--- config.mk ---
export PLATFORM = asap7
export DESIGN_NAME = cdu_count_scheduler
export DESIGN_NICKNAME = d
export VERILOG_FILES = /design/src/rtl/cdu_count_scheduler.sv
export SDC_FILE = /design/constraint.sdc
export NUM_CORES = 1
export LEC_CHECK = 0
export ABC_AREA = 1
export BUFFER_PORTS_ARGS = -buffer_cell BUFx2_ASAP7_75t_R
export CELL_PAD_IN_SITES_DETAIL_PLACEMENT = 2
export CELL_PAD_IN_SITES_GLOBAL_PLACEMENT = 2
export CORE_ASPECT_RATIO = 2
export CORE_MARGIN = 2
export CORE_UTILIZATION = 42
export CORNER = BC
export CTS_BUF_LIST = BUFx4_ASAP7_75t_R
export DETAILED_ROUTE_END_ITERATION = 8
export PLACE_DENSITY = 0.89
export SKIP_CTS_REPAIR_TIMING = 1
export SLEW_MARGIN = 20
export SYNTH_ARGS = -nofsm -noshare
export SYNTH_HDL_FRONTEND = slang
export SYNTH_SLANG_ARGS = --single-unit
--- constraint.sdc ---
# times in ps, capacitances in fF
create_clock -name clk -period 970 [get_ports clk]
set_input_delay 194 -clock clk [delete_from_list [all_inputs] [get_ports clk]]
set_output_delay 194 -clock clk [all_outputs]
set_load 1 [all_outputs]
--- src/rtl/cdu_count_scheduler.sv ---
// Count-slot scheduler: accumulates per-axis plus/minus pulses and issues one
// counter-cycle request per FAZ2HI slot, round-robin across axes A/B/C.
module cdu_count_scheduler #(
  parameter int CNTW = 4,
  parameter int TMO  = 15
) (
  input  logic              clk,
  input  logic              rst,
  input  logic              FAZ2HI,
  input  logic              AUP,
  input  logic              ADN,
  input  logic              BUP,
  input  logic              BDN,
  input  logic              CUP,
  input  logic              CDN,
  input  logic              ISSZ,
  input  logic              DMMCA,
  input  logic              CNT_ACK,
  output logic              CNT_REQ,
  output logic [1:0]        CNT_AXIS,
  output logic              CNT_SIGN,
  output logic              BUSY,
  output logic [2:0]        OVF,
  output logic              TMO_ERR,
  output logic [1:0]        dbg_state,
  output logic [3*CNTW-1:0] dbg_acc
);

  // Request handshake: CNT_REQ rises the cycle after a grant and holds with
  // CNT_AXIS/CNT_SIGN stable until the first cycle CNT_ACK is seen high.
  typedef enum logic [1:0] {
    S_IDLE = 2'd0,
    S_WAIT = 2'd1,
    S_GAP  = 2'd2
  } state_t;

  localparam int AMAX = (1 << (CNTW - 1)) - 1;
  localparam int AMIN = -(1 << (CNTW - 1));
  localparam logic signed [CNTW+1:0] WMAX = (CNTW + 2)'(AMAX);
  localparam logic signed [CNTW+1:0] WMIN = (CNTW + 2)'(AMIN);
  localparam logic signed [CNTW+1:0] ONE  = (CNTW + 2)'(1);
  localparam logic [7:0] TMO_LAST = 8'(TMO - 1);

  state_t state, state_n;
  logic signed [CNTW-1:0] acc   [3];
  logic signed [CNTW-1:0] acc_n [3];
  logic signed [CNTW+1:0] sum   [3];
  logic [2:0] up, dn, nz, clip;
  logic [1:0] last_axis, req_axis, rr_start, grant_idx;
  logic [2:0] cand;
  logic       req_sign, found, can_grant, timeout;
  logic [7:0] tmo_cnt;

  assign up = {CUP, BUP, AUP};
  assign dn = {CDN, BDN, ADN};

  always_comb begin
    for (int i = 0; i < 3; i++) nz[i] = (acc[i] != '0);
  end

  assign can_grant = (state == S_IDLE) && FAZ2HI && !DMMCA && !ISSZ && (|nz);

  // Search starts at the axis after the last grant; last_axis holds 1..3.
  always_comb begin
    rr_start  = (last_axis == 2'd3) ? 2'd0 : last_axis;
    grant_idx = 2'd0;
    found     = 1'b0;
    cand      = 3'd0;
    for (int k = 0; k < 3; k++) begin
      cand = {1'b0, rr_start} + 3'(k);
      if (cand >= 3'd3) cand = cand - 3'd3;
      if (!found && nz[cand[1:0]]) begin
        found     = 1'b1;
        grant_idx = cand[1:0];
      end
    end
  end

  always_comb begin
    state_n = state;
    timeout = 1'b0;
    case (state)
      S_IDLE: if (can_grant) state_n = S_WAIT;
      S_WAIT: begin
        if (CNT_ACK) begin
          state_n = S_GAP;
        end else if (tmo_cnt == TMO_LAST) begin
          state_n = S_IDLE;
          timeout = 1'b1;
        end
      end
      S_GAP:   state_n = S_IDLE;
      default: state_n = S_IDLE;
    endcase
  end

  // Grants step toward zero; a timeout undoes the step of the abandoned grant.
  always_comb begin
    clip = '0;
    for (int i = 0; i < 3; i++) begin
      sum[i] = {{2{acc[i][CNTW-1]}}, acc[i]};
      if (up[i]) sum[i] = sum[i] + ONE;
      if (dn[i]) sum[i] = sum[i] - ONE;
      if (can_grant && grant_idx == 2'(i))
        sum[i] = acc[i][CNTW-1] ? sum[i] + ONE : sum[i] - ONE;
      if (timeout && req_axis == 2'(i + 1))
        sum[i] = req_sign ? sum[i] - ONE : sum[i] + ONE;
      clip[i] = (sum[i] > WMAX) || (sum[i] < WMIN);
      if (sum[i] > WMAX)      acc_n[i] = WMAX[CNTW-1:0];
      else if (sum[i] < WMIN) acc_n[i] = WMIN[CNTW-1:0];
      else                    acc_n[i] = sum[i][CNTW-1:0];
    end
  end

  always_ff @(posedge clk) begin
    if (rst) begin
      state     <= S_IDLE;
      for (int i = 0; i < 3; i++) acc[i] <= '0;
      last_axis <= 2'd3;
      req_axis  <= 2'd0;
      req_sign  <= 1'b0;
      tmo_cnt   <= 8'd0;
      OVF       <= 3'b000;
      TMO_ERR   <= 1'b0;
    end else begin
      state <= state_n;
      for (int i = 0; i < 3; i++) acc[i] <= ISSZ ? '0 : acc_n[i];
      OVF <= ISSZ ? 3'b000 : (OVF | clip);
      if (timeout) TMO_ERR <= 1'b1;
      if (can_grant) begin
        req_axis  <= grant_idx + 2'd1;
        req_sign  <= acc[grant_idx][CNTW-1];
        last_axis <= grant_idx + 2'd1;
        tmo_cnt   <= 8'd0;
      end else if (state == S_WAIT) begin
        tmo_cnt <= tmo_cnt + 8'd1;
      end
    end
  end

  assign CNT_REQ   = (state == S_WAIT);
  assign CNT_AXIS  = CNT_REQ ? req_axis : 2'd0;
  assign CNT_SIGN  = CNT_REQ & req_sign;
  assign BUSY      = (state != S_IDLE);
  assign dbg_state = state;
  assign dbg_acc   = {acc[2], acc[1], acc[0]};

endmodule

--- asap7_excerpts/config.mk ---
# From asap7/config.mk (excerpt)
# The design's config.mk overrides what is set with ?=.
export DONT_USE_CELLS          = *x1p*_ASAP7* *xp*_ASAP7*
export DONT_USE_CELLS          += SDF* ICG*
export IO_PLACER_H             ?= M4
export IO_PLACER_V             ?= M5
export PLACE_DENSITY ?= 0.60
export MIN_ROUTING_LAYER       ?= M2
export MIN_CLK_ROUTING_LAYER   ?= M4
export MAX_ROUTING_LAYER       ?= M7
--- asap7_excerpts/tech.lef ---
# From asap7/lef/asap7_tech_1x_201209.lef (excerpt)
LAYER M1
  TYPE ROUTING ;
  DIRECTION VERTICAL ;
  PITCH 0.036 ;
  WIDTH 0.018 ;
END M1
LAYER M2
  TYPE ROUTING ;
  DIRECTION HORIZONTAL ;
  WIDTH 0.018 ;
  PITCH 0.045 0.036 ;
END M2
LAYER M3
  TYPE ROUTING ;
  DIRECTION VERTICAL ;
  PITCH 0.036 ;
  WIDTH 0.018 ;
END M3
LAYER M4
  TYPE ROUTING ;
  DIRECTION HORIZONTAL ;
  PITCH 0.048 ;
  WIDTH 0.024 ;
END M4
LAYER M5
  TYPE ROUTING ;
  DIRECTION VERTICAL ;
  PITCH 0.048 ;
  WIDTH 0.024 ;
END M5
LAYER M6
  TYPE ROUTING ;
  DIRECTION HORIZONTAL ;
  PITCH 0.064 ;
  WIDTH 0.032 ;
END M6
LAYER M7
  TYPE ROUTING ;
  DIRECTION VERTICAL ;
  PITCH 0.064 ;
  WIDTH 0.032 ;
  TYPE ROUTING ;
  DIRECTION VERTICAL ;
END M7
# From asap7/lef/asap7sc7p5t_28_R_1x_220121a.lef (excerpt)
SITE asap7sc7p5t
  CLASS CORE ;
  SIZE 0.054 BY 0.270 ;
END asap7sc7p5t
--- asap7_excerpts/setRC.tcl ---
# From asap7/setRC.tcl (excerpt)
# Resistance in kohm and capacitance in fF, per um of wire. Final timing uses extracted values instead.
set_layer_rc -layer M2 -resistance 4.62311E-02 -capacitance 1.84542E-01
set_layer_rc -layer M3 -resistance 3.63251E-02 -capacitance 1.53955E-01
set_layer_rc -layer M4 -resistance 2.03083E-02 -capacitance 1.89434E-01
set_layer_rc -layer M5 -resistance 1.93005E-02 -capacitance 1.71593E-01
set_layer_rc -layer M6 -resistance 1.18619E-02 -capacitance 1.76146E-01
set_layer_rc -layer M7 -resistance 1.25311E-02 -capacitance 1.47030E-01
set_wire_rc -signal -resistance 3.23151E-02 -capacitance 1.73323E-01
set_wire_rc -clock -resistance 5.13971E-02 -capacitance 1.44549E-01
--- asap7_excerpts/cells.lib ---
/* Parts of the Liberty data used for synthesis and timing (excerpt, values as in the source).
   Cells: for some kinds of gate, the type with the most total area after synthesis (run 1). Some
   cells of the worst setup path after layout (run 1) are included. Delay tables are given for some
   arcs of that path. Where several tables fit an arc's edges, the slowest sets its delay; tables
   that set no delay on this path are left out. Units and nominal conditions, the same in each file,
   are given once. Other cells, attributes and tables are omitted. */
/* asap7/lib/NLDM/asap7sc7p5t_SIMPLE_RVT_FF_nldm_211120.lib.gz */
library (asap7sc7p5t_SIMPLE_RVT_FF_nldm_250407) {
  delay_model : table_lookup;
  capacitive_load_unit (1,ff);
  leakage_power_unit : "1pW";
  time_unit : "1ps";
  voltage_unit : "1V";
  nom_temperature : 0;
  nom_voltage : 0.77;
  operating_conditions (FF_0.77_0) {
    process : 1;
    temperature : 0;
    voltage : 0.77;
  }
  lu_table_template (delay_template_7x7) {
    variable_1 : input_net_transition;
    variable_2 : total_output_net_capacitance;
  }
  cell (FAx1_ASAP7_75t_R) {
    area : 0.20412;
    pin (CON) {
      direction : output;
      function : "(!A * !B) + (!A * !CI) + (!B * !CI)";
      timing () {
        related_pin : "B";
        timing_sense : negative_unate;
        timing_type : combinational;
        when : "(!A * CI)";
        cell_rise (delay_template_7x7) {
          index_1 ("5, 10, 20, 40, 80, 160, 320");
          index_2 ("0.72, 1.44, 2.88, 5.76, 11.52, 23.04, 46.08");
          values ( \
            "14.9759, 18.8182, 26.2972, 41.0202, 70.279, 128.663, 245.347", \
            "16.3148, 20.2073, 27.7432, 42.5337, 71.8352, 130.242, 246.927", \
            "19.2649, 23.1567, 30.7468, 45.6211, 74.9843, 133.427, 250.156", \
            "24.4961, 29.095, 36.9912, 51.918, 81.3386, 139.82, 256.619", \
            "31.6941, 37.6216, 47.7828, 64.6741, 94.174, 152.795, 269.568", \
            "41.9526, 49.5705, 62.6041, 84.5851, 119.745, 178.89, 295.66", \
            "57.4258, 66.7997, 83.5005, 111.883, 157.553, 229.452, 348.176" \
          );
        }
      }
    }
    pin (SN) {
      direction : output;
      function : "(A * B * !CI) + (A * !B * CI) + (!A * B * CI) + (!A * !B * !CI)";
    }
    pin (A) {
      direction : input;
      capacitance : 2.04328;
    }
    pin (B) {
      direction : input;
      capacitance : 2.24198;
    }
    pin (CI) {
      direction : input;
      capacitance : 1.65129;
    }
  }
  cell (NAND2x1_ASAP7_75t_R) {
    area : 0.08748;
    cell_leakage_power : 73.0228;
    leakage_power () {
      value : 73.0228;
    }
    pin (Y) {
      direction : output;
      function : "(!A) + (!B)";
      timing () {
        related_pin : "A";
        timing_sense : negative_unate;
        timing_type : combinational;
        cell_rise (delay_template_7x7) {
          index_1 ("5, 10, 20, 40, 80, 160, 320");
          index_2 ("0.72, 1.44, 2.88, 5.76, 11.52, 23.04, 46.08");
          values ( \
            "7.75494, 9.7572, 13.6493, 21.2951, 36.4812, 66.7706, 127.311", \
            "9.39398, 11.4082, 15.3268, 23.0008, 38.2052, 68.507, 129.047", \
            "12.2943, 14.6909, 18.764, 26.4519, 41.6977, 72.0438, 132.584", \
            "16.4925, 19.5726, 24.8797, 33.49, 48.736, 79.0879, 139.679", \
            "22.6271, 26.6672, 33.6571, 44.9163, 62.784, 93.2773, 153.858", \
            "31.9254, 37.2873, 46.4897, 61.2265, 84.8613, 121.191, 182.38", \
            "47.13, 54.009, 65.6682, 85.2453, 116.418, 164.373, 238.201" \
          );
        }
      }
    }
    pin (A) {
      direction : input;
      capacitance : 1.07898;
    }
    pin (B) {
      direction : input;
      capacitance : 1.08055;
    }
  }
  cell (NOR2x1_ASAP7_75t_R) {
    area : 0.08748;
    cell_leakage_power : 45.8729;
    leakage_power () {
      value : 45.8729;
    }
    pin (Y) {
      direction : output;
      function : "(!A * !B)";
    }
    pin (A) {
      direction : input;
      capacitance : 1.08944;
    }
    pin (B) {
      direction : input;
      capacitance : 1.10419;
    }
  }
}
/* asap7/lib/NLDM/asap7sc7p5t_SEQ_RVT_FF_nldm_220123.lib */
library (asap7sc7p5t_SEQ_RVT_FF_nldm_220123) {
  cell (DFFHQNx1_ASAP7_75t_R) {
    area : 0.2916;
    leakage_power () {
      value : 150.698;
    }
    pin (QN) {
      direction : output;
      function : "IQN";
    }
    pin (CLK) {
      direction : input;
      capacitance : 0.52201;
    }
    pin (D) {
      direction : input;
      capacitance : 0.62135;
    }
    ff (IQN,IQNN) {
      clocked_on : "CLK";
      next_state : "!D";
    }
  }
}
# Yosys cells after proc, flatten, opt, wreduce, memory -nomap -nowiden
# Memory sizes are Yosys's and may differ from the RTL's. A register that Yosys moved wholly into a read port is not among the register bits.
# Index checks and enable logic that the tools add are counted.
# word_totals
reg_bits	18
ram_bits	12
out_inout_bits	23
n_memories	1
# memory_table
memory	depth	word_bits	rd	rd_ports_with_merged_regs	wr	line_no	text
acc	3	4	4	1	3	45	logic signed [CNTW-1:0] acc [3];
# classes
addsub	25
order_cmp	12
n_eq_ne	10
muxes	56
bitwise_logic	5
reduce_logical	29
# ops
operator	count
$mux W6	18
$sub A6 B2 Y6 const B	9
$mux W4	12
$add A6 B2 Y6 const B	6
$mux W2	11
$gt A6 B4 Y1 const B	3
$lt A6 B4 Y1 const B	3
$add A4 B2 Y5 const B	3
$logic_and A1 B1 Y1	12
$reduce_bool A4 Y1	3
$mux W1	11
$lt A2 B3 Y1 const B	3
$add A8 B1 Y8 const B	1
$eq A2 B2 Y1 const B	4
$eq A8 B4 Y1 const B	1
$bmux W1 S2	3
$eq A2 B1 Y1 const B	3
$ge A3 B2 Y1 const B	2
$sub A2 B2 Y2 const B	3
$logic_not A1 Y1	4
$logic_not A2 Y1	2
$pmux W2 S2	1
$reduce_or A2 Y1	2
$add A2 B1 Y3 const B	1
12 further kinds	16

# Depth between registers and ports, before layout
# Gate-level depths: netlist (run 1).
# logic_depth
depth_word	24
mapped_depth	22
mapped_depth_nobuf	21

# Worst setup path after synthesis (run 1)
# Ideal clock, no wire load.
# synth_timing
path_kind	input to register
startpoint	input CUP
endpoint	memory acc[2][0]
setup_ps	15.0
arrival_ps	519.3
path_slack_ps	435.7
cell_stages	17
n_path_buf	1
cell_sequence	BUFx3 > XNOR2x2 > NOR2x1 > XOR2x2 > INVx1 > FAx1 > INVx1 > FAx1 > NAND2x2 > OAI21x1 > FAx1 > XNOR2x2 > NAND2x1 > XOR2x2 > NAND3x1 > NAND2x1 > NOR2x1
# synth_rtl
item	line_no	text
start: declaration	14	input logic CUP,
end: declaration	45	

# Worst setup path after layout (run 1)
# layout_timing
startpoint	input CUP
endpoint	register OVF[2]
# layout_between
elab_chain_cells	12
elab_cells_between_ends	15
# layout_lines
item	line_no	text
$mux W6 *	102	if (up[i]) sum[i] = sum[i] + ONE;
$sub A6 B2 Y6	103	if (dn[i]) sum[i] = sum[i] - ONE;
$mux W6 *	103	
$sub A6 B2 Y6 / $add A6 B2 Y6 (equally long branches)	105	sum[i] = acc[i][CNTW-1] ? sum[i] + ONE : sum[i] - ONE;
$mux W6	105	
$mux W6 *	104	if (can_grant && grant_idx == 2'(i))
$add A6 B2 Y6 / $sub A6 B2 Y6 (equally long branches)	107	sum[i] = req_sign ? sum[i] - ONE : sum[i] + ONE;
$mux W6	107	
$mux W6 *	106	if (timeout && req_axis == 2'(i + 1))
$gt A6 B4 Y1 / $lt A6 B4 Y1 (equally long branches)	108	clip[i] = (sum[i] > WMAX) || (sum[i] < WMIN);
$logic_or A1 B1 Y1 *	108	
$or A3 B3 Y3 *	128	OVF <= ISSZ ? 3'b000 : (OVF | clip);
end signal: assignment	128	
end: declaration	23	output logic [2:0] OVF,
# Every way passes the cells marked *; elsewhere a longest branch is shown, timed or not.
# A chain may end at the register's enable or synchronous reset.

# The excerpt's cells in the synthesized netlist (run 1)
# synth_cells_by_type
cell_type	count	area_um2
DFFHQNx1	31	9.040
NAND2x1	53	4.636
NOR2x1	48	4.199
FAx1	14	2.858
other types (29)	281	26.740
all cells	427	47.472

# Slew, load and delay along the final worst setup path (run 1)
# Loads are pin plus wire capacitance. Wire resistance can move a delay away from a plain table lookup.
# layout_launch
path_kind	input to register
input_arrival_ps	194.0
# layout_arcs
cell_type	pins	edges	wire_delay_in_ps	input_transition_ps	fanout	load_fF	arc_delay_ps	out_arrival_ps
BUFx2	A to Y	rise to rise	0.1	0.2	5	5.86	17.6	211.7
XNOR2x2	B to Y	rise to fall	0.2	21.0	2	2.28	29.2	241.2
NOR2x1	B to Y	fall to rise	0.2	11.3	2	1.91	11.0	252.3
XOR2x2	B to Y	rise to rise	0.2	15.5	1	0.72	25.7	278.2
INVx1	A to Y	rise to fall	0.1	6.9	2	3.82	12.2	290.4
FAx1	B to CON	fall to rise	0.5	21.5	1	0.80	20.1	311.0
INVx1	A to Y	rise to fall	0.0	32.5	1	2.30	14.9	326.0
FAx1	B to SN	fall to fall	0.1	19.2	1	2.16	48.0	374.2
NAND2x2	A to Y	fall to rise	0.2	47.9	1	1.66	18.1	392.4
OAI21x1	B to Y	rise to fall	0.2	19.4	4	5.48	20.2	412.8
FAx1	CI to CON	fall to rise	0.5	38.0	1	1.09	24.9	438.3
XNOR2x2	B to Y	rise to fall	0.1	42.6	1	1.08	29.9	468.2
NAND2x1	A to Y	fall to rise	0.1	9.7	1	1.01	10.1	478.4
XOR2x2	A to Y	rise to fall	0.1	16.4	2	2.13	23.5	502.0
INVx1	A to Y	fall to rise	0.1	10.4	4	5.52	19.5	521.6
AOI21x1	A1 to Y	rise to fall	0.2	36.1	1	1.17	13.1	534.9
AOI21x1	A2 to Y	fall to rise	0.1	15.6	1	0.68	9.7	544.7
# layout_capture
arrival_ps	544.7
t_required_ps	998.9
path_slack_ps	454.1

==> impl_metrics.tcl, run 1 <==
set metrics [dict create \
    finClkSkew_ps 2.13 \
    critPathLaunchType "primary input" \
    ys_seq_area_share_pct 19.0 \
    clockBufferDepth 2 \
    ir_drop_mv 1.08 \
    grt_max_degree 12 \
    area_growth_pct 12.1 \
    dieArea_um2 219 \
    io_pins 35 \
    maxCapViolations 0 \
    yosysWarnings 2 \
    portBuffers 34 \
    avgSynthCellArea_um2 0.111 \
    drcViolationCount 0 \
    final_cell_area_um2 53.2 \
    drive_gt1_share_pct 25.5 \
    critPathMaxStageDelay_ps 48 \
    clkTransAtPathRegs_ps 15 \
    setup_viol 0 \
    fmax_ghz 1.94 \
    reg2reg_slack_ps 517 \
    clk-insertion-delay-late_ps 41 \
    finalHoldViolCount 0 \
    synth_seq_cells 31 \
    netlist_instances 427 \
    grt-ovfl-total 0 \
    rr_worst_depth 19 \
    syn-num-nets 453 \
    rsz0062_at_grt "no" \
    worstSetupEndpointType "flop" \
    min_period_over_period_pct 53.2 \
    async_reset_ff_share_pct 0 \
    worstPathArrival_ps 545 \
    dr.pass1.iters 3 \
    die_y_um 19.0 \
    slew_viol_final 0 \
    status "completed" \
    tightest_slew_ps 118 \
    gp_congestion 0.577 \
    hp-class "reg2reg" \
    path_cells "BUFx2 -> XNOR2x2 -> NOR2x1 -> XOR2x2 -> INVx1 -> FAx1 -> INVx1 -> FAx1 -> NAND2x2 -> OAI21x1 -> FAx1 -> XNOR2x2 -> NAND2x1 -> XOR2x2 -> INVx1 -> AOI21x1 -> AOI21x1" \
    power_density_nw_per_um2 6540 \
    dp_hpwl_um 951 \
    cts_buffers 5 \
    min_delay_path_depth 1 \
    critical_path_required_ps 999 \
    detailedPlace.worstSlack_ps 406 \
    initial_core_util_pct 42.9 \
    die_w_um 11.5 \
    cp_slowest_cell "FAx1" \
    placed_cell_area_um2 52.4 \
    slew_headroom_pct 63.0 \
    total_power_uw 348 \
    antenna_cells 0 \
    ant_nets 0 \
    tns_ps 0 \
    clock_sinks 31 \
    layout_min_cycle_time_ps 516 \
    cts_tree "done" \
    leakagePower_nw 34.1 \
    ys_types 33 \
    rows 55 \
    synth_flop_cell "DFFHQNx1" \
    drt-total-wl_um 1120 \
    drt_iter0_markers 37 \
    final_nets 487 \
    wl_per_cell_um 1.96 \
    htree_num_levels 2 \
    cts_root_buf "BUFx4" \
    fin_ws_ps 454 \
    grt_usage_pct 6.39 \
    crit_fanout 5 \
    fp.coreArea_um2 111 \
    viasPerCell 5.86 \
    num_vias 3354 \
    grt_pass1_wl_um 1800 \
    path_class "in2reg" \
    syn_area_um2 47.5 \
    grt_pass1_vias 3747 \
]
[through the flow]
| stage | cells | utilization [%] | hold WS, ps |
|---|---|---|---|
| 3_5_place_dp | 564 | 47.4 | 41.5 |
| 4_1_cts | 572 | 48.1 | 42.0 |
| 2_1_floorplan | 427 | - | 39.2 |
| 6_report | 572 | 48.1 | 41.9 |
| 5_1_grt | 572 | 48.1 | 43.7 |
| 3_3_place_gp | 564 | 47.4 | 41.7 |
[cells by family (layout without fill, tap and decap cells)]
family | after synthesis | in the layout | share of synthesized area [%]
AOI/OAI and AO/OA | 81 | 81 | 18.5
adders and majority gates | 14 | 14 | 6.02
and+or+nand+nor | 171 | 171 | 35.5
DFF | 31 | 31 | 19.0
buffers and inverters | 99 | 134 | 10.4
xor gates and xnor gates | 31 | 31 | 10.5
[routing by layer]
metal  routed length [um]  vias up  track usage, %
M5                     30        0            1.89
M3                    708       95            17.4
M7                      0        -               0
M6                      0        0               0
M1                      -     1365               -
M2                    316     1869            9.08
M4                     63       25            1.80
[worst paths after layout]
kind	to	startpoint
worst max-delay path	OVF[2]	CUP
worst min register to register	tmo_cnt[7]	tmo_cnt[7]
worst max register to register	acc[0][2]	acc[1][3]
worst min-delay path	tmo_cnt[7]	tmo_cnt[7]
[sequential cells by signal, summed over array words and instances, names as in the netlist]
signal and flops:
OVF 3, dbg_state 2, req_axis 2, TMO_ERR 1, acc 12, tmo_cnt 8, last_axis 2, req_sign 1
[worst max-delay path, delay by kind of cell]
family                   cells  cell delay (ps)
AND/OR/NAND/NOR              3               39
AO/OA/AOI/OAI                3               43
buffers and inverters        4               64
XOR/XNOR                     4              108
adder cells (fa/ha/maj)      3               93
[synthesized netlist by cell type (2+ instances only)]
| cell | number | share of area [%] |
|---|---|---|
| AO21x1 | 21 | 3.9 |
| INVx1 | 82 | 7.6 |
| AND4x1 | 2 | 0.43 |
| NAND3x1 | 9 | 3.0 |
| NAND2x2 | 12 | 3.7 |
| NAND2x1 | 53 | 9.8 |
| XNOR2x2 | 11 | 3.7 |
| AOI21x1 | 32 | 7.9 |
| AND3x1 | 23 | 4.2 |
| OR4x1 | 2 | 0.43 |
| OA21x2 | 7 | 1.5 |
| BUFx3 | 2 | 0.37 |
| AND2x2 | 10 | 1.8 |
| FAx1 | 14 | 6.0 |
| DFFHQNx1 | 31 | 19 |
| NOR3x1 | 2 | 0.68 |
| BUFx2 | 2 | 0.31 |
| NOR2x2 | 3 | 0.92 |
| INVx2 | 9 | 1.1 |
| NOR2x1 | 48 | 8.8 |
| XOR2x2 | 19 | 6.4 |
| OAI21x1 | 16 | 3.9 |
| AND5x1 | 6 | 1.5 |
| BUFx6f | 2 | 0.61 |
[layout by cell type, fill, tap and decap left out, types with 2 or more instances in the layout]
cell type / instances
DFFHQNx1: 31
AO21x1: 21
INVx2: 10
FAx1: 14
BUFx2: 34
OAI21x1: 16
OA21x2: 7
BUFx4: 7
AOI21x1: 32
NOR3x1: 2
NAND3x1: 9
AND2x2: 10
XNOR2x2: 11
INVx1: 82
NOR2x1: 48
NAND2x1: 53
NOR2x2: 3
AND3x1: 23
OR4x1: 2
AND4x1: 2
XOR2x2: 19
AND5x1: 6
NAND2x2: 12
[where the power goes]
group,leakage [nW],switching [mW],internal [mW],total [mW]
Combinational,28.6,0.148,0.0970,0.245
Clock,0.565,0.0176,0.0175,0.0351
Sequential,5.01,0.00917,0.0584,0.0675
[layout make-up]
type / instances / area, um^2
clock inverter: 1 / 0.0583
timing repair buffer: 34 / 2.48
clock buffer: 7 / 0.714
fill: 820 / 57.5
sequential: 31 / 9.04
inverter: 92 / 4.20
multi-input combinational: 297 / 33.5
tap: 110 / 3.21
(Power assumes the default switching activity.)
==> run 2: changes to the inputs <==
--- a/config.mk
+++ b/config.mk
@@ -11,11 +11,11 @@
 export CELL_PAD_IN_SITES_GLOBAL_PLACEMENT = 2
 export CORE_ASPECT_RATIO = 2
 export CORE_MARGIN = 2
-export CORE_UTILIZATION = 42
+export CORE_UTILIZATION = 39
 export CORNER = BC
 export CTS_BUF_LIST = BUFx4_ASAP7_75t_R
 export DETAILED_ROUTE_END_ITERATION = 8
-export PLACE_DENSITY = 0.89
+export PLACE_DENSITY = 0.83
 export SKIP_CTS_REPAIR_TIMING = 1
 export SLEW_MARGIN = 20
 export SYNTH_ARGS = -nofsm -noshare
==> constraint.sdc (replaced) <==
# times in ps, capacitances in fF
create_clock -name clk -period 530 [get_ports clk]
set_input_delay 106 -clock clk [delete_from_list [all_inputs] [get_ports clk]]
set_output_delay 106 -clock clk [all_outputs]
set_load 1 [all_outputs]
==> impl_metrics.tcl, run 2 (synthesis results as in run 1) <==
set metrics [dict create \
    drt_iter0_markers 59 \
    setup_viol 0 \
    portBuffers 34 \
    p_switching_uw 317 \
    fin_ws_ps 76.2 \
    rsz0062_at_grt "no" \
    gp_congestion 0.577 \
    area_growth_pct 12.2 \
    min_period_over_period_pct 85.6 \
    dieArea_um2 231 \
    crit_fanout 7 \
    p_comb_share_pct 71.1 \
    swShare_pct 50.7 \
    ant_nets 0 \
    grt_pass1_vias 3721 \
    finalHoldViolCount 0 \
    detailedPlace.worstSlack_ps 52.1 \
    hold_ws_ps 41.3 \
    largest_register "acc" \
    tightest_slew_ps 121 \
    die_w_um 11.8 \
    path_class "reg2reg" \
    grt-ovfl-total 0 \
    pwr-share-seq_pct 19.8 \
    drt-total-wl_um 1080 \
    clk-insertion-delay-late_ps 41 \
    num_vias 3323 \
    layout_commonest_cell "INVx1" \
    clock_sinks 31 \
    cts_buffers 5 \
    drive_gt1_share_pct 25.5 \
    grt_usage_pct 5.94 \
    ir_drop_mv 1.69 \
    rows 57 \
    largest_register_ffs 12 \
    slew_headroom_pct 62.2 \
    tns_ps 0 \
    antenna_cells 0 \
    final_cell_mix "82 x INVx1, 53 x NAND2x1, 48 x NOR2x1" \
    wl_per_cell_um 1.88 \
    viasPerCell 5.77 \
    fmax_ghz 2.20 \
    htree_num_levels 2 \
    critPathLaunchType "flop" \
    dp_hpwl_um 941 \
    cts_root_buf "BUFx4" \
    finClkSkew_ps 2.14 \
    fp.coreArea_um2 119 \
    hp-class "reg2reg" \
    utilization_pct 44.8 \
    drcViolationCount 0 \
    power_density_nw_per_um2 11700 \
    grt_max_degree 12 \
    final_nets 488 \
    leakagePower_nw 34.1 \
    internal-power_uw 308 \
    dr.pass1.iters 3 \
    worstSetupEndpointType "flop" \
    initial_core_util_pct 39.9 \
    io_pins 35 \
    slew_viol_final 0 \
    top_regs "acc (12), tmo_cnt (8), OVF (3)" \
    grt_pass1_wl_um 1770 \
    pwr-share-clk_pct 9.1 \
    status "completed" \
    cts_tree "done" \
    critical_path_required_ps 559 \
    clkTransAtPathRegs_ps 16 \
    layout_min_cycle_time_ps 454 \
    maxCapViolations 0 \
    clockBufferDepth 2 \
    die_y_um 19.6 \
    worstPathArrival_ps 482 \
]
run 2: area by class of cell:
| cell class | instances | area, um^2 |
|---|---|---|
| Fill cell | 864 | 65.6 |
| Clock buffer | 5 | 0.510 |
| Multi-Input combinational cell | 297 | 33.5 |
| Tap cell | 114 | 3.32 |
| Timing Repair Buffer | 35 | 2.57 |
| Sequential cell | 31 | 9.04 |
| Inverter | 92 | 4.20 |
| Clock inverter | 2 | 0.117 |
run 2: critical path, stage by stage, from the launching register on:
cell and delay [ps]:
DFFHQNx1 60, NAND2x1 26, NOR2x2 21, INVx1 10, AND5x1 34, INVx2 12
NAND2x2 16, NOR2x2 21, NOR2x1 11, AO21x1 13, INVx1 11, FAx1 34
INVx1 28, FAx1 25, XOR2x2 31, AND2x2 15, XOR2x2 23, INVx1 20
NAND2x2 10, AOI21x1 9
run 2: power by group through the flow:
stage	Clock, mW	Combinational [mW]	Sequential [mW]
after floorplan	0	0.404	0.122
after global placement	0	0.440	0.127
after detailed placement	0	0.447	0.127
after CTS	0.0581	0.449	0.124
after global routing	0.0601	0.466	0.125
final	0.0570	0.445	0.124
run 2: final timing paths:
kind	depth (start not counted)	from	endpoint	slack [ps]
min	1	tmo_cnt[7]	tmo_cnt[7]	41
min reg2reg	1	tmo_cnt[7]	tmo_cnt[7]	41
max	19	acc[1][3]	acc[0][0]	76
max reg2reg	19	acc[1][3]	acc[0][0]	76
run 2: layer usage:
layer  GRT usage, %  part of all wire, %  vias to the layer above  routed length (um)
M1                -                    -                     1366                   -
M2             8.92                   29                     1845                 314
M3             15.7                   63                       90                 679
M4             1.62                  5.4                       22                  58
M5             1.75                  2.5                        0                  27
M6                0                    0                        0                   0
M7                0                    0                        -                   0
run 2: stage by stage:
step | total power, mW | std cells | area [um^2]
4_1_cts | 0.631 | 576 | 53.3
6_report | 0.626 | 576 | 53.3
2_1_floorplan | 0.526 | 427 | 47.5
3_5_place_dp | 0.574 | 569 | 52.6
5_1_grt | 0.651 | 576 | 53.3
3_3_place_gp | 0.567 | 569 | 52.6
==> run 3: changes to the inputs <==
==> constraint.sdc (replaced) <==
# times in ps, capacitances in fF
create_clock -name clk -period 427 [get_ports clk]
set_input_delay 85.4 -clock clk [delete_from_list [all_inputs] [get_ports clk]]
set_output_delay 85.4 -clock clk [all_outputs]
set_load 1 [all_outputs]
==> impl_metrics.tcl, run 3 (synthesis results as in run 1) <==
set metrics [dict create \
    area_growth_pct 15.4 \
    largest_register_ffs 12 \
    die_y_um 19.6 \
    dieArea_um2 231 \
    finClkSkew_ps 2.53 \
    grt_pass1_wl_um 1750 \
    fin_ws_ps 17.6 \
    antenna_cells 0 \
    die_w_um 11.8 \
    ant_nets 0 \
    grt_max_degree 11 \
    htree_num_levels 2 \
    pwr-share-seq_pct 18.2 \
    drive_gt1_share_pct 28.4 \
    drcViolationCount 0 \
    status "completed" \
    swShare_pct 49.9 \
    internal-power_uw 398 \
    top_usage_layer "M3" \
    fillerInstances 859 \
    top_regs "acc (12), tmo_cnt (8), OVF (3)" \
    maxCapViolations 0 \
    fp.coreArea_um2 119 \
    io_pins 35 \
    cts_root_buf "BUFx4" \
    portBuffers 34 \
    slew_viol_final 0 \
    clkTransAtPathRegs_ps 16 \
    clockBufferDepth 2 \
    grt-ovfl-total 0 \
    crit_fanout 6 \
    leakagePower_nw 36.1 \
    p_comb_share_pct 73.1 \
    tns_ps 0 \
    final_cell_mix "82 x INVx1, 53 x NAND2x1, 47 x NOR2x1" \
    worstPathArrival_ps 438 \
    grt_use_m3_pct 15.6 \
    multi_input_area_um2 33.6 \
    drt-total-wl_um 1080 \
    grt_pass1_vias 3696 \
    pwr-share-clk_pct 8.7 \
    clock_sinks 31 \
    setup_viol 0 \
    use_m2_pct 8.80 \
    critical_path_required_ps 455 \
    finalHoldViolCount 0 \
    final_cell_area_um2 54.8 \
    grt_usage_pct 5.89 \
    clk-insertion-delay-late_ps 41 \
    placed_cell_area_um2 54.0 \
    regArea_um2 9.04 \
    path_class "reg2reg" \
    fmax_ghz 2.44 \
    dp_hpwl_um 971 \
    viasPerCell 5.68 \
    crit_start "acc[2][1]" \
    gp_congestion 0.566 \
    layout_min_cycle_time_ps 409 \
    m3_length_um 680 \
    detailedPlace.worstSlack_ps -10.6 \
    m2Wirelength_um 319 \
    ir_drop_mv 2.41 \
    initial_core_util_pct 39.9 \
    final_nets 505 \
    p_switching_uw 396 \
    hold_start "tmo_cnt[7]" \
    wl_per_cell_um 1.82 \
    power_density_nw_per_um2 14500 \
    slew_headroom_pct 77.9 \
    hp-class "reg2reg" \
    worstSetupEndpointType "flop" \
    m4_usage_pct 1.59 \
    route.m4.wl_um 55 \
    layout_commonest_cell "INVx1" \
    critPathLaunchType "flop" \
    num_vias 3368 \
    dr.pass1.iters 2 \
    min_period_over_period_pct 95.9 \
    timing.rr.start "acc[2][1]" \
    largest_register "acc" \
    drt_iter0_markers 43 \
    rows 57 \
    rsz0062_at_grt "no" \
    cts_buffers 5 \
    tightest_slew_ps 70.8 \
    cts_tree "done" \
]
## run 3: cell count changes in the layout (fill, tap and decap cells not counted), sizes merged
| cell | previous run | this run |
|---|---|---|
| BUF | 40 | 57 |
## run 3: critical path, stage by stage, from the launching register on
cell and delay (ps):
DFFHQNx1 49, NAND2x1 17, INVx1 13, NAND2x1 19, AND4x1 24, AO21x1 17
NOR2x2 13, NAND2x1 17, NOR2x2 18, NOR2x1 10, AO21x1 13, INVx1 12
FAx1 24, INVx1 18, FAx1 21, XOR2x2 30, AND2x2 15, XOR2x2 23
INVx1 19, NAND2x2 10, AOI21x1 9
## run 3: path summary, 6_finish.rpt
| path | slack [ps] | endpoint | cells past startpoint |
|---|---|---|---|
| worst min register to register | 43 | tmo_cnt[7] | 1 |
| worst max-delay path | 18 | OVF[0] | 20 |
| worst max register to register | 18 | OVF[0] | 20 |
| worst min-delay path | 43 | tmo_cnt[7] | 1 |
## run 3: final cells by class
| type | count | area share, % |
|---|---|---|
| inverters | 92 | 7.66 |
| clock inverters | 2 | 0.213 |
| multi-input cells | 297 | 61.2 |
| well taps | 114 | 6.07 |
| clock buffers | 5 | 0.931 |
| repair buffers | 52 | 7.40 |
| flip-flops and latches | 31 | 16.5 |
## run 3: per-stage QoR
step	power (mW)	std cells	hold WS [ps]	utilization [%]
CTS	0.799	592	43.1	46.0
global route	0.827	593	44.2	46.1
global placement	0.720	585	42.1	45.5
finish	0.794	593	42.7	46.1
detailed placement	0.730	585	42.8	45.5
floorplan	0.652	427	39.2	-
## run 3: power groups by stage
stage	clock network [mW]	logic (mW)	registers [mW]
final	0.0689	0.581	0.145
after global routing	0.0734	0.609	0.145
after CTS	0.0700	0.584	0.145
after detailed placement	0	0.581	0.149
after global placement	0	0.571	0.149
after floorplan	0	0.501	0.151
## run 3: metal layers
metal,up-vias,part of all wire [%]
M1,1400,-
M2,1892,29
M3,58,63
M4,18,5.1
M5,0,2.4
M6,0,0
M7,-,0
